## config.mk

```make
export PLATFORM = asap7
export DESIGN_NAME = pipe_hazard_ctrl
export DESIGN_NICKNAME = d
export VERILOG_FILES = /design/src/rtl/pipe_hazard_ctrl.sv
export SDC_FILE = /design/constraint.sdc
export NUM_CORES = 1
export LEC_CHECK = 0
export BUFFER_PORTS_ARGS = -buffer_cell BUFx2_ASAP7_75t_R
export CAP_MARGIN = 0
export CORE_AREA = 1 1 5.1 5.3
export CORNER = WC
export CTS_CLUSTER_DIAMETER = 20
export DETAILED_ROUTE_END_ITERATION = 12
export DIE_AREA = 0 0 6.1 6.3
export PLACE_DENSITY = 0.73
export REMOVE_ABC_BUFFERS = 1
export SETUP_SLACK_MARGIN = 10.0
export SLEW_MARGIN = 5
export SYNTH_ARGS = -nofsm -noshare
export SYNTH_HDL_FRONTEND = slang
export SYNTH_SLANG_ARGS = --single-unit
```

## constraint.sdc

```tcl
# times in ps, capacitances in fF
create_clock -name clk -period 430 [get_ports clk]
set_input_delay 21.5 -clock clk [delete_from_list [all_inputs] [get_ports clk]]
set_output_delay 21.5 -clock clk [all_outputs]
set_load 2 [all_outputs]
```

## src/rtl/pipe_hazard_ctrl.sv

```systemverilog
// Y86-64 five-stage pipeline control: stall/bubble generation, next-PC select, ret tracking, sticky halt.
// Optional performance counters are enabled with the PIPE_PERF_CNT_EN macro.
module pipe_hazard_ctrl #(
  parameter int CNT_W = 32
) (
  input  logic             clk,
  input  logic             rst_n,
  input  logic [3:0]       d_icode,
  input  logic [3:0]       d_srcA,
  input  logic [3:0]       d_srcB,
  input  logic [3:0]       e_icode,
  input  logic [3:0]       e_dstM,
  input  logic             e_cnd,
  input  logic [3:0]       m_icode,
  input  logic             m_cnd,
  input  logic [1:0]       m_stat,
  input  logic [1:0]       w_stat,
  output logic             f_stall,
  output logic             d_stall,
  output logic             d_bubble,
  output logic             e_bubble,
  output logic             m_bubble,
  output logic             w_stall,
  output logic [1:0]       pc_sel,
  output logic             halted
`ifdef PIPE_PERF_CNT_EN
  ,
  output logic [CNT_W-1:0] cyc_cnt,
  output logic [CNT_W-1:0] lu_cnt,
  output logic [CNT_W-1:0] mp_cnt,
  output logic [CNT_W-1:0] ret_cnt
`endif
);

  localparam logic [3:0] I_MRMOVQ = 4'h5;
  localparam logic [3:0] I_JXX    = 4'h7;
  localparam logic [3:0] I_RET    = 4'h9;
  localparam logic [3:0] I_POPQ   = 4'hB;
  localparam logic [3:0] R_NONE   = 4'hF;

  typedef enum logic [1:0] {IDLE, RET_E, RET_M, RET_W} ret_state_e;

  ret_state_e state_q, state_d;
  logic       halted_q, halted_d;
  logic       lu, mp, retq, exc_m, exc_w, ret_go;

  always_comb begin
    lu    = ((e_icode == I_MRMOVQ) || (e_icode == I_POPQ)) && (e_dstM != R_NONE) &&
            ((e_dstM == d_srcA) || (e_dstM == d_srcB));
    mp    = (e_icode == I_JXX) && !e_cnd;
    retq  = (d_icode == I_RET) || (state_q == RET_E) || (state_q == RET_M);
    exc_m = (m_stat != 2'd0);
    exc_w = (w_stat != 2'd0);
    // a ret held by load-use or squashed by a mispredict does not start the sequence
    ret_go = (d_icode == I_RET) && !lu && !mp;
  end

  always_comb begin
    state_d  = state_q;
    halted_d = halted_q | exc_w;
    if (halted_q || exc_w) begin
      state_d = IDLE;
    end else begin
      case (state_q)
        IDLE:    state_d = ret_go ? RET_E : IDLE;
        RET_E:   state_d = RET_M;
        RET_M:   state_d = RET_W;
        RET_W:   state_d = ret_go ? RET_E : IDLE;
        default: state_d = IDLE;
      endcase
    end
  end

  always_ff @(posedge clk) begin
    if (!rst_n) begin
      state_q  <= IDLE;
      halted_q <= 1'b0;
    end else begin
      state_q  <= state_d;
      halted_q <= halted_d;
    end
  end

  always_comb begin
    f_stall  = 1'b0;
    d_stall  = 1'b0;
    d_bubble = 1'b1;
    e_bubble = 1'b1;
    m_bubble = 1'b0;
    w_stall  = 1'b0;
    pc_sel   = 2'd0;
    halted   = 1'b0;
    if (rst_n) begin
      if (halted_q) begin
        f_stall  = 1'b1;
        d_stall  = 1'b1;
        m_bubble = 1'b1;
        w_stall  = 1'b1;
        halted   = 1'b1;
      end else begin
        f_stall  = lu | retq;
        d_stall  = lu;
        d_bubble = mp | (retq & !lu);
        e_bubble = mp | lu;
        m_bubble = exc_m | exc_w;
        w_stall  = exc_w;
        if ((m_icode == I_JXX) && !m_cnd) pc_sel = 2'd1;
        else if (state_q == RET_W)        pc_sel = 2'd2;
      end
    end
  end

`ifdef PIPE_PERF_CNT_EN
  logic [CNT_W-1:0] cyc_cnt_q, lu_cnt_q, mp_cnt_q, ret_cnt_q;
  logic [CNT_W-1:0] cyc_cnt_d, lu_cnt_d, mp_cnt_d, ret_cnt_d;

  function automatic logic [CNT_W-1:0] sat_inc(input logic [CNT_W-1:0] v, input logic en);
    sat_inc = (en && (v != '1)) ? v + 1'b1 : v;
  endfunction

  always_comb begin
    cyc_cnt_d = cyc_cnt_q;
    lu_cnt_d  = lu_cnt_q;
    mp_cnt_d  = mp_cnt_q;
    ret_cnt_d = ret_cnt_q;
    if (!halted_q) begin
      cyc_cnt_d = sat_inc(cyc_cnt_q, 1'b1);
      lu_cnt_d  = sat_inc(lu_cnt_q, lu);
      mp_cnt_d  = sat_inc(mp_cnt_q, mp);
      ret_cnt_d = sat_inc(ret_cnt_q, retq);
    end
  end

  always_ff @(posedge clk) begin
    if (!rst_n) begin
      cyc_cnt_q <= '0;
      lu_cnt_q  <= '0;
      mp_cnt_q  <= '0;
      ret_cnt_q <= '0;
    end else begin
      cyc_cnt_q <= cyc_cnt_d;
      lu_cnt_q  <= lu_cnt_d;
      mp_cnt_q  <= mp_cnt_d;
      ret_cnt_q <= ret_cnt_d;
    end
  end

  assign cyc_cnt = cyc_cnt_q;
  assign lu_cnt  = lu_cnt_q;
  assign mp_cnt  = mp_cnt_q;
  assign ret_cnt = ret_cnt_q;
`else
  logic [CNT_W-1:0] unused_cnt_w;
  assign unused_cnt_w = '0;
`endif

endmodule

```

==> results of run 1 <==
==> worst register-to-register path, stage by stage (launching register included) <==
cell	delay, ps
DFFHQNx1	95
NAND2x1	28
OR3x1	62
OR4x1	62
AO21x1	36
NAND2x1	19
==> final cells by class <==
cell class | count | area (sq um)
Inverter | 10 | 0.437
Timing Repair Buffer | 40 | 2.92
Fill cell | 104 | 6.17
Sequential cell | 3 | 0.875
Clock buffer | 4 | 0.292
Multi-Input combinational cell | 44 | 4.84
Tap cell | 30 | 0.875
==> metal layers <==
metal	track usage (%)	vias to the layer above	share of wire, %
M1	-	283	-
M7	0	-	0
M2	9.52	297	33
M5	2.61	0	6.3
M4	3.67	10	17
M3	10.0	45	42
M6	0	0	0
==> per-stage QoR <==
step	power, mW	setup slack, ps	cells	cell area (sq um)	hold slack, ps
2_1_floorplan	0.0138	113	57	6.15	32.4
3_3_place_gp	0.0198	104	127	9.94	75.3
3_5_place_dp	0.0199	102	127	9.94	74.0
4_1_cts	0.0304	77.1	131	10.2	20.1
5_1_grt	0.0313	69.1	131	10.2	21.0
6_report	0.0302	78.7	131	10.2	20.2
==> cell usage in the layout (no fill, tap or decap), types with 3 or more instances in the layout <==
| cell | synthesis | layout |
|---|---|---|
| NAND2x1 | 4 | 4 |
| BUFx2 | 0 | 44 |
| DFFHQNx1 | 3 | 3 |
| AND2x2 | 5 | 5 |
| XOR2x2 | 8 | 8 |
| OR2x2 | 3 | 3 |
| INVx1 | 10 | 10 |
| OR3x1 | 6 | 6 |
| OR4x1 | 6 | 6 |
==> worst min path at each step <==
stage | from | endpoint | slack, ps | depth (start not counted)
floorplan | rst_n | halted_q$_SDFF_PN0_ | 32 | 1
global placement | rst_n | halted_q$_SDFF_PN0_ | 75 | 2
detailed placement | rst_n | halted_q$_SDFF_PN0_ | 74 | 2
CTS | rst_n | halted_q$_SDFF_PN0_ | 20 | 2
global route | rst_n | halted_q$_SDFF_PN0_ | 21 | 2
finish | rst_n | halted_q$_SDFF_PN0_ | 20 | 2
==> report_power, final <==
group          internal [mW]  switching, mW  total [mW]  leakage (nW)
Combinational        0.00797        0.00469      0.0128           101
Sequential           0.00669       0.000199     0.00689          8.09
Clock                0.00721        0.00329      0.0105          3.77
Total                 0.0219        0.00818      0.0302           113
==> registers in the layout (all words and copies together) (netlist names) <==
| name | count |
|---|---|
| halted_q | 1 |
| state_q | 2 |
==> kinds of logic (layout without fill, tap and decap cells) <==
group / Yosys count / in the layout / share of synthesized area [%]
xor gates and xnor gates: 9 / 9 / 23.5
DFF: 3 / 3 / 14.2
AOI/OAI and AO/OA: 5 / 5 / 10.2
buffers and inverters: 10 / 54 / 7.11
and+or+nand+nor: 30 / 30 / 45.0
==> results.yml, run 1 <==
status:
  status: "complete, no violations"
cells_and_area:
  nets: 134
  post-route-util_pct: 62.4
  diodes: 0
  drive_above_1_share_pct: 61.4
  area_delta_synth_final_pct: 66.3
worst_setup_path:
  max_stage_delay_ps: 95
  critPathCaptureType: "output port"
  crit_type: "reg2out"
  crit_path_start_kind: "flip-flop"
  cpMostUsedCell: "OR3x1"
  ff2ff_setup_slack_ps: 107
  crit_arrival_ps: 330
  critical_path_buf_inv_count: 2
  r2r_cells: 5
  critical_path.max_fanout: 4
  worst-path-stages: 5
  rr_startpoint: "halted_q$_SDFF_PN0_"
  slowest_stage: "DFFHQNx1"
  critPathTopFamily: "simple AND/OR/NAND/NOR gates"
  worstPathRequired_ps: 409
  crit_start: "halted_q$_SDFF_PN0_"
  r2r-end: "state_q[0]$_SDFF_PP0_"
  endpoint: "m_bubble"
  crit_chain: "INVx1 > OR3x1 > OR3x1 > AND2x2 > BUFx2"
clock_network:
  insertion_delay_ps: 49
  cts_hold_buf: 0
  cts_num_sinks: 3
  cts_setup_buffers: 0
  ctsResizeCount: 0
  numCtsBuffers: 3
  clk_pin_slew_worst_paths_ps: 16
  cts-root-buf: "BUFx2"
  clk_path_buf_depth: 2
  cts_max_level: 1
  cts_tree: "built"
drt:
  drt.antenna.violating_nets: 0
  drt_first_pass_iters: 3
  detail_route.vias_per_cell: 4.85
  vias: 635
  wl_m2_um: 53
  wl_m3_um: 67
  routedWlPerCell_um: 1.21
  route.m4.wl_um: 27
  drtIter0Drc: 7
  wirelength_um: 159
  drc: 0
timing:
  tightest_slew_ps: 63.1
  skew_ps: 2.59
  rsz0062_at_grt: "false"
  timing.fmax_mhz: 2850
  final_max_slew_viol_count: 0
  slew_headroom_pct: 80.3
  min_period_ps: 351
  hold_viol_final: 0
  timing.final.crit_share_pct: 81.7
  setup_viol: 0
  tns_ps: 0
logic_synthesis:
  synthFlopType: "DFFHQNx1"
  synth_area_sq_um: 6.15
  syn_inst: 57
  yosysTopAreaCell: "XOR2x2"
  ys_seq_area_share_pct: 14.2
  synth_warnings: 1
  synth_common_cells: "10 x INVx1, 8 x XOR2x2, 6 x OR3x1, 6 x OR4x1, 5 x AND2x2"
  ys_top_cells_by_area: "XOR2x2 21%, DFFHQNx1 14%, OR4x1 10%"
  post-synth-top-count-cell: "INVx1"
  synth_cell_type_count: 17
  ys_ff_latch: 3
  synth_area_per_cell_sq_um: 0.108
  async_flop_share_pct: 0
  yosys.area.top_type_share_pct: 20.9
global_routing:
  grt_pass1_vias: 699
  overflow: 0
  grt_max_degree: 9
  grt_usage_pct: 5.23
  grt_pass1_wl_um: 262
die:
  ios: 41
  core_area_sq_um: 16.4
  die_h_um: 6.30
  start_util_pct: 37.5
  dieArea_sq_um: 38.4
  fp.dieW_um: 6.10
  rows: 15
pwr:
  ir_drop_uv: 890
  p_leak_nw: 113
  p_per_area_nw_per_um2: 2950
place:
  gp_congestion: 0.500
  io_buffers: 40
  hpwl_um: 149
flow_run:
  cap_violations: 0
worst_hold_path:
  min_path_type: "in2reg"
Power figures use the tool's default switching activity.
==> run 2: changes to the inputs <==
- clock period: 430 -> 330 ps (I/O delays scaled with it)
==> run 2 against run 1 <==
Compared with the run above:
- utilization up 4.2 points
- highest routed layer unchanged
- flip-flop and latch count did not move
- non-clock buffer count is 7 higher
- critical path type unchanged
- combinational power grew 44%
- clock-buffer cell count stayed put
- largest cell class unchanged
- global-route usage up 0.33 points
- largest power group unchanged
- wire length is 5.7% higher
- first-iteration DRC count rose by 14%
==> results.yml, run 2 (same netlist as run 1, synthesis figures left out) <==
status:
  status: "complete, no violations"
timing:
  setup_viol: 0
  tightest_slew_ps: 52.3
  hold_viol_final: 0
  timing.fmax_mhz: 3130
  tns_ps: 0
  skew_ps: 2.70
  setup_slack_ps: 10.3
  fin_hold_ws_ps: 17.1
  final_max_slew_viol_count: 0
  slew_headroom_pct: 83.6
  rsz0062_at_grt: "true"
  timing.final.crit_share_pct: 96.9
  min_period_ps: 320
worst_setup_path:
  r2r-end: "state_q[0]$_SDFF_PP0_"
  ff2ff_setup_slack_ps: 14
  rr_startpoint: "halted_q$_SDFF_PN0_"
  r2r_cells: 6
  crit_path_start_kind: "flip-flop"
  crit_start: "halted_q$_SDFF_PN0_"
  worstPathRequired_ps: 314
  crit_arrival_ps: 303
  critical_path.max_fanout: 3
  critPathCaptureType: "output port"
  crit_type: "reg2out"
place:
  gp_congestion: 0.500
  io_buffers: 40
  dp_slack_ps: 13.9
  hpwl_um: 152
drt:
  drt_first_pass_iters: 4
  detail_route.vias_per_cell: 4.92
  vias: 679
  wirelength_um: 168
  drt.antenna.violating_nets: 0
  drc: 0
  routedWlPerCell_um: 1.22
  drtIter0Drc: 8
global_routing:
  grt_pass1_wl_um: 276
  grt_max_degree: 9
  grt_usage_pct: 5.56
  overflow: 0
  grt_pass1_vias: 743
pwr:
  pwr-share-comb_pct: 44.8
  p_per_area_nw_per_um2: 3770
  ir_drop_uv: 1170
  internal_power_uw: 29.7
  power_frac_seq_pct: 21.4
  switchingPower_uw: 11.3
  p_leak_nw: 126
  clkPwrFrac_pct: 33.7
  switching_share_pct: 27.5
cells_and_area:
  largest_register: "state_q"
  post-route-util_pct: 66.6
  multi_input_area_sq_um: 4.90
  area_delta_synth_final_pct: 77.5
  regArea_sq_um: 0.875
  drive_above_1_share_pct: 64.8
  largest_reg_flops: 2
  nFillCells: 106
  mostFrequentLayoutCells: "47 x BUFx2, 10 x INVx1, 8 x XOR2x2, 6 x OR4x1, 6 x OR3x1"
  nets: 141
  final_common_cell: "BUFx2"
  reg_top3: "state_q (2), halted_q (1)"
  diodes: 0
clock_network:
  cts_max_level: 1
  clk_pin_slew_worst_paths_ps: 16
  cts_tree: "built"
  cts_num_sinks: 3
  numCtsBuffers: 3
  cts-root-buf: "BUFx2"
  clk_path_buf_depth: 2
  insertion_delay_ps: 51
worst_hold_path:
  min_path_cells: 2
  min_to: "halted_q$_SDFF_PN0_"
  hp-start: "rst_n"
  min_path_type: "in2reg"
die:
  rows: 15
  start_util_pct: 37.5
  ios: 41
  fp.dieW_um: 6.10
  dieArea_sq_um: 38.4
  die_h_um: 6.30
  core_area_sq_um: 16.4
flow_run:
  cap_violations: 0
==> run 2: cell types whose count changed in the layout (fill, tap and decap cells not counted), sizes merged <==
cell	change
BUF	+7
==> run 2: power by group through the flow <==
stage	Sequential (mW)	Combinational [mW]	Clock (mW)
final	0.00883	0.0184	0.0139
after global routing	0.00883	0.0193	0.0146
after CTS	0.00883	0.0177	0.0137
after detailed placement	0.00910	0.0170	0
after global placement	0.00908	0.0169	0
after floorplan	0.00915	0.00877	0
==> run 2: repair_timing <==
action / 4_1_cts / 5_1_grt
pin swaps: 3 / 10
hold buffers: 0 / 0
endpoints found under the setup margin: 1 / 5
resized for setup: 2 / 3
setup buffers: 2 / 4
==> run 2: worst max-delay path by stage <==
stage / endpoint / slack (ps)
final: m_bubble / 10
after global routing: m_bubble / 0.2
after CTS: m_bubble / 9
after detailed placement: state_q[0]$_SDFF_PP0_ / 14
after global placement: f_stall / 16
after floorplan: state_q[0]$_SDFF_PP0_ / 13
==> run 2: metal layers <==
layer	track usage, %	wire (um)
M7	0	0
M2	10.4	61
M4	4.36	27
M3	9.60	66
M6	0	0
M5	3.37	12
==> run 2: final cells by class <==
cell class,instances,area share [%]
inverters,10,4.01
multi-input cells,44,44.9
well taps,30,8.01
flip-flops and latches,3,8.01
repair buffers,47,32.4
clock buffers,4,2.67
==> run 2: stage by stage <==
stage	area, sq um	power, mW	instances
floorplan	6.15	0.0179	57
global placement	10.0	0.0259	128
detailed placement	10.0	0.0261	128
CTS	10.5	0.0403	134
global route	10.9	0.0427	138
finish	10.9	0.0412	138
==> run 2: critical path, stage by stage, from the launching register on <==
cell      delay (ps)
DFFHQNx1          78
INVx1             21
OR3x1             51
OR3x1             44
AND2x2            31
BUFx6f            26
==> run 3: changes to the inputs <==
- ABC_AREA: unset -> 1
- CORE_AREA: 1 1 5.1 5.3 -> unset
- CORE_UTILIZATION: unset -> 46
- DIE_AREA: 0 0 6.1 6.3 -> unset
- PLACE_DENSITY: 0.73 -> 0.77
==> run 3 against run 2 <==
Compared with the run above:
- design area grew 27%
- hold slack worse by 9.3 ps
- clock-buffer cell count stayed put
- final cell count up 18%
- critical path depth down 1
- flip-flop and latch count unchanged
- clock skew is 0.12 ps lower
- area after synthesis grew 58%
- total power is 20% higher
==> results.yml, run 3 <==
timing:
  timing.fmax_mhz: 3250
  timing.final.crit_share_pct: 93.2
  tightest_slew_ps: 105
  hold_viol_final: 0
  slew_headroom_pct: 67.2
  tns_ps: 0
  min_period_ps: 308
  skew_ps: 2.58
  final_max_slew_viol_count: 0
  setup_viol: 0
  rsz0062_at_grt: "false"
  fin_hold_ws_ps: 7.76
worst_setup_path:
  max_stage_delay_ps: 96
  crit_path_start_kind: "flip-flop"
  critPathTopFamily: "flip-flops"
  slowest_stage: "DFFHQNx1"
  critical_path.max_fanout: 4
  worstPathRequired_ps: 314
  crit_chain: "INVx1 > NOR3x1 > AOI21x1 > BUFx2"
  crit_arrival_ps: 291
  critPathCaptureType: "output port"
  crit_type: "reg2out"
  critical_path_buf_inv_count: 2
cells_and_area:
  largest_reg_flops: 2
  multi_input_area_sq_um: 8.14
  mostFrequentLayoutCells: "46 x BUFx2, 18 x NOR2x1, 11 x INVx1, 11 x NAND2x1, 7 x XOR2x2"
  diodes: 0
  drive_above_1_share_pct: 49.6
  area_delta_synth_final_pct: 42.7
  final_common_cell: "BUFx2"
  reg_top3: "state_q (2), halted_q (1)"
  regArea_sq_um: 0.875
  nFillCells: 139
  nets: 164
  largest_register: "state_q"
global_routing:
  grt_max_degree: 7
  grt_usage_pct: 5.53
  grt_pass1_wl_um: 303
  grt_pass1_vias: 795
  overflow: 0
drt:
  drtIter0Drc: 0
  drc: 0
  drt.antenna.violating_nets: 0
  wirelength_um: 191
  vias: 821
  detail_route.vias_per_cell: 5.04
  drt_first_pass_iters: 1
  routedWlPerCell_um: 1.17
pwr:
  ir_drop_uv: 1610
  p_leak_nw: 146
  p_per_area_nw_per_um2: 3560
logic_synthesis:
  yosys.area.top_type_share_pct: 16.2
  ys_seq_area_share_pct: 9.02
  synth_cell_type_count: 20
  synthFlopType: "DFFHQNx1"
  synth_area_per_cell_sq_um: 0.113
  synth_area_sq_um: 9.70
  post-synth-top-count-cell: "NOR2x1"
  synth_warnings: 1
  ys_top_cells_by_area: "NOR2x1 16%, XOR2x2 12%, NAND2x1 9.9%"
  yosysTopAreaCell: "NOR2x1"
  syn_inst: 86
  synth_common_cells: "18 x NOR2x1, 11 x INVx1, 11 x NAND2x1"
  ys_ff_latch: 3
  async_flop_share_pct: 0
place:
  hpwl_um: 175
  gp_congestion: 0.466
  io_buffers: 40
status:
  status: "complete, no violations"
die:
  fp.dieW_um: 6.59
  dieArea_sq_um: 43.4
  core_area_sq_um: 19.6
  rows: 16
  die_h_um: 6.59
  start_util_pct: 49.5
  ios: 41
clock_network:
  clk_path_buf_depth: 2
  clk_pin_slew_worst_paths_ps: 16
  insertion_delay_ps: 50
  cts_num_sinks: 3
  cts_tree: "built"
  cts_max_level: 1
  numCtsBuffers: 3
  cts-root-buf: "BUFx2"
flow_run:
  cap_violations: 0
worst_hold_path:
  min_path_type: "in2reg"
-- run 3: cell types whose count changed after synthesis, sizes merged, moves of 5 or more --
cell / previous run / this run
NAND2: 4 / 13
OR4: 6 / 0
XNOR2: 1 / 8
OAI21: 0 / 5
AOI21: 0 / 5
NOR2: 2 / 19
OR3: 6 / 1
-- run 3: cell type report --
cell class	count	area share, %
clock buffer	4	2.11
inverter	12	3.90
multi-input combinational	70	58.8
sequential	3	6.32
tap	32	6.74
timing repair buffer	42	22.1
-- run 3: cells by family after synthesis --
family,count (synthesis),share of synthesized area (%)
buf+inv,13,7.07
xor+xnor,17,28.7
compound gates,10,12.0
flops,3,9.02
simple gates,43,43.2
-- run 3: routing by layer --
metal,part of all wire (%),track usage (%),wire length (um)
M3,41,9.96,79
M5,9.9,3.35,19
M2,36,11.0,69
M7,0,0,0
M6,0,0,0
M4,12,3.07,23
-- run 3: repair_timing --
item | CTS | global route
endpoints found under the setup margin | 0 | 4
setup buffers | 0 | 2
hold buffers | 0 | 0
resized for setup | 0 | 0
-- run 3: worst paths after layout --
check                             start               endpoint  slack [ps]  cells past startpoint
setup / recovery    halted_q$_SDFF_PN0_               m_bubble          22                      4
hold / removal                    rst_n  state_q[1]$_SDFF_PP0_           8                      2
setup reg to reg    halted_q$_SDFF_PN0_  state_q[0]$_SDFF_PP0_          55                      5
hold reg to reg   state_q[1]$_SDFF_PP0_  state_q[0]$_SDFF_PP0_         118                      3
-- run 3: stage by stage --
| stage | setup WS, ps | utilization, % | power [mW] | cells | cell area, sq um |
|---|---|---|---|---|---|
| global placement | 59.9 | 68.4 | 0.0353 | 157 | 13.4 |
| global route | 11.2 | 70.6 | 0.0511 | 163 | 13.8 |
| finish | 22.4 | 70.6 | 0.0492 | 163 | 13.8 |
| floorplan | 85.2 | - | 0.0260 | 85 | 9.55 |
| detailed placement | 56.9 | 68.4 | 0.0356 | 157 | 13.4 |
| CTS | 12.8 | 69.9 | 0.0493 | 161 | 13.7 |
-- run 3: where the power goes --
| group | internal (mW) | switching, mW |
|---|---|---|
| Combinational | 0.0137 | 0.0127 |
| Sequential | 0.00870 | 0.000257 |
| Clock | 0.00940 | 0.00437 |
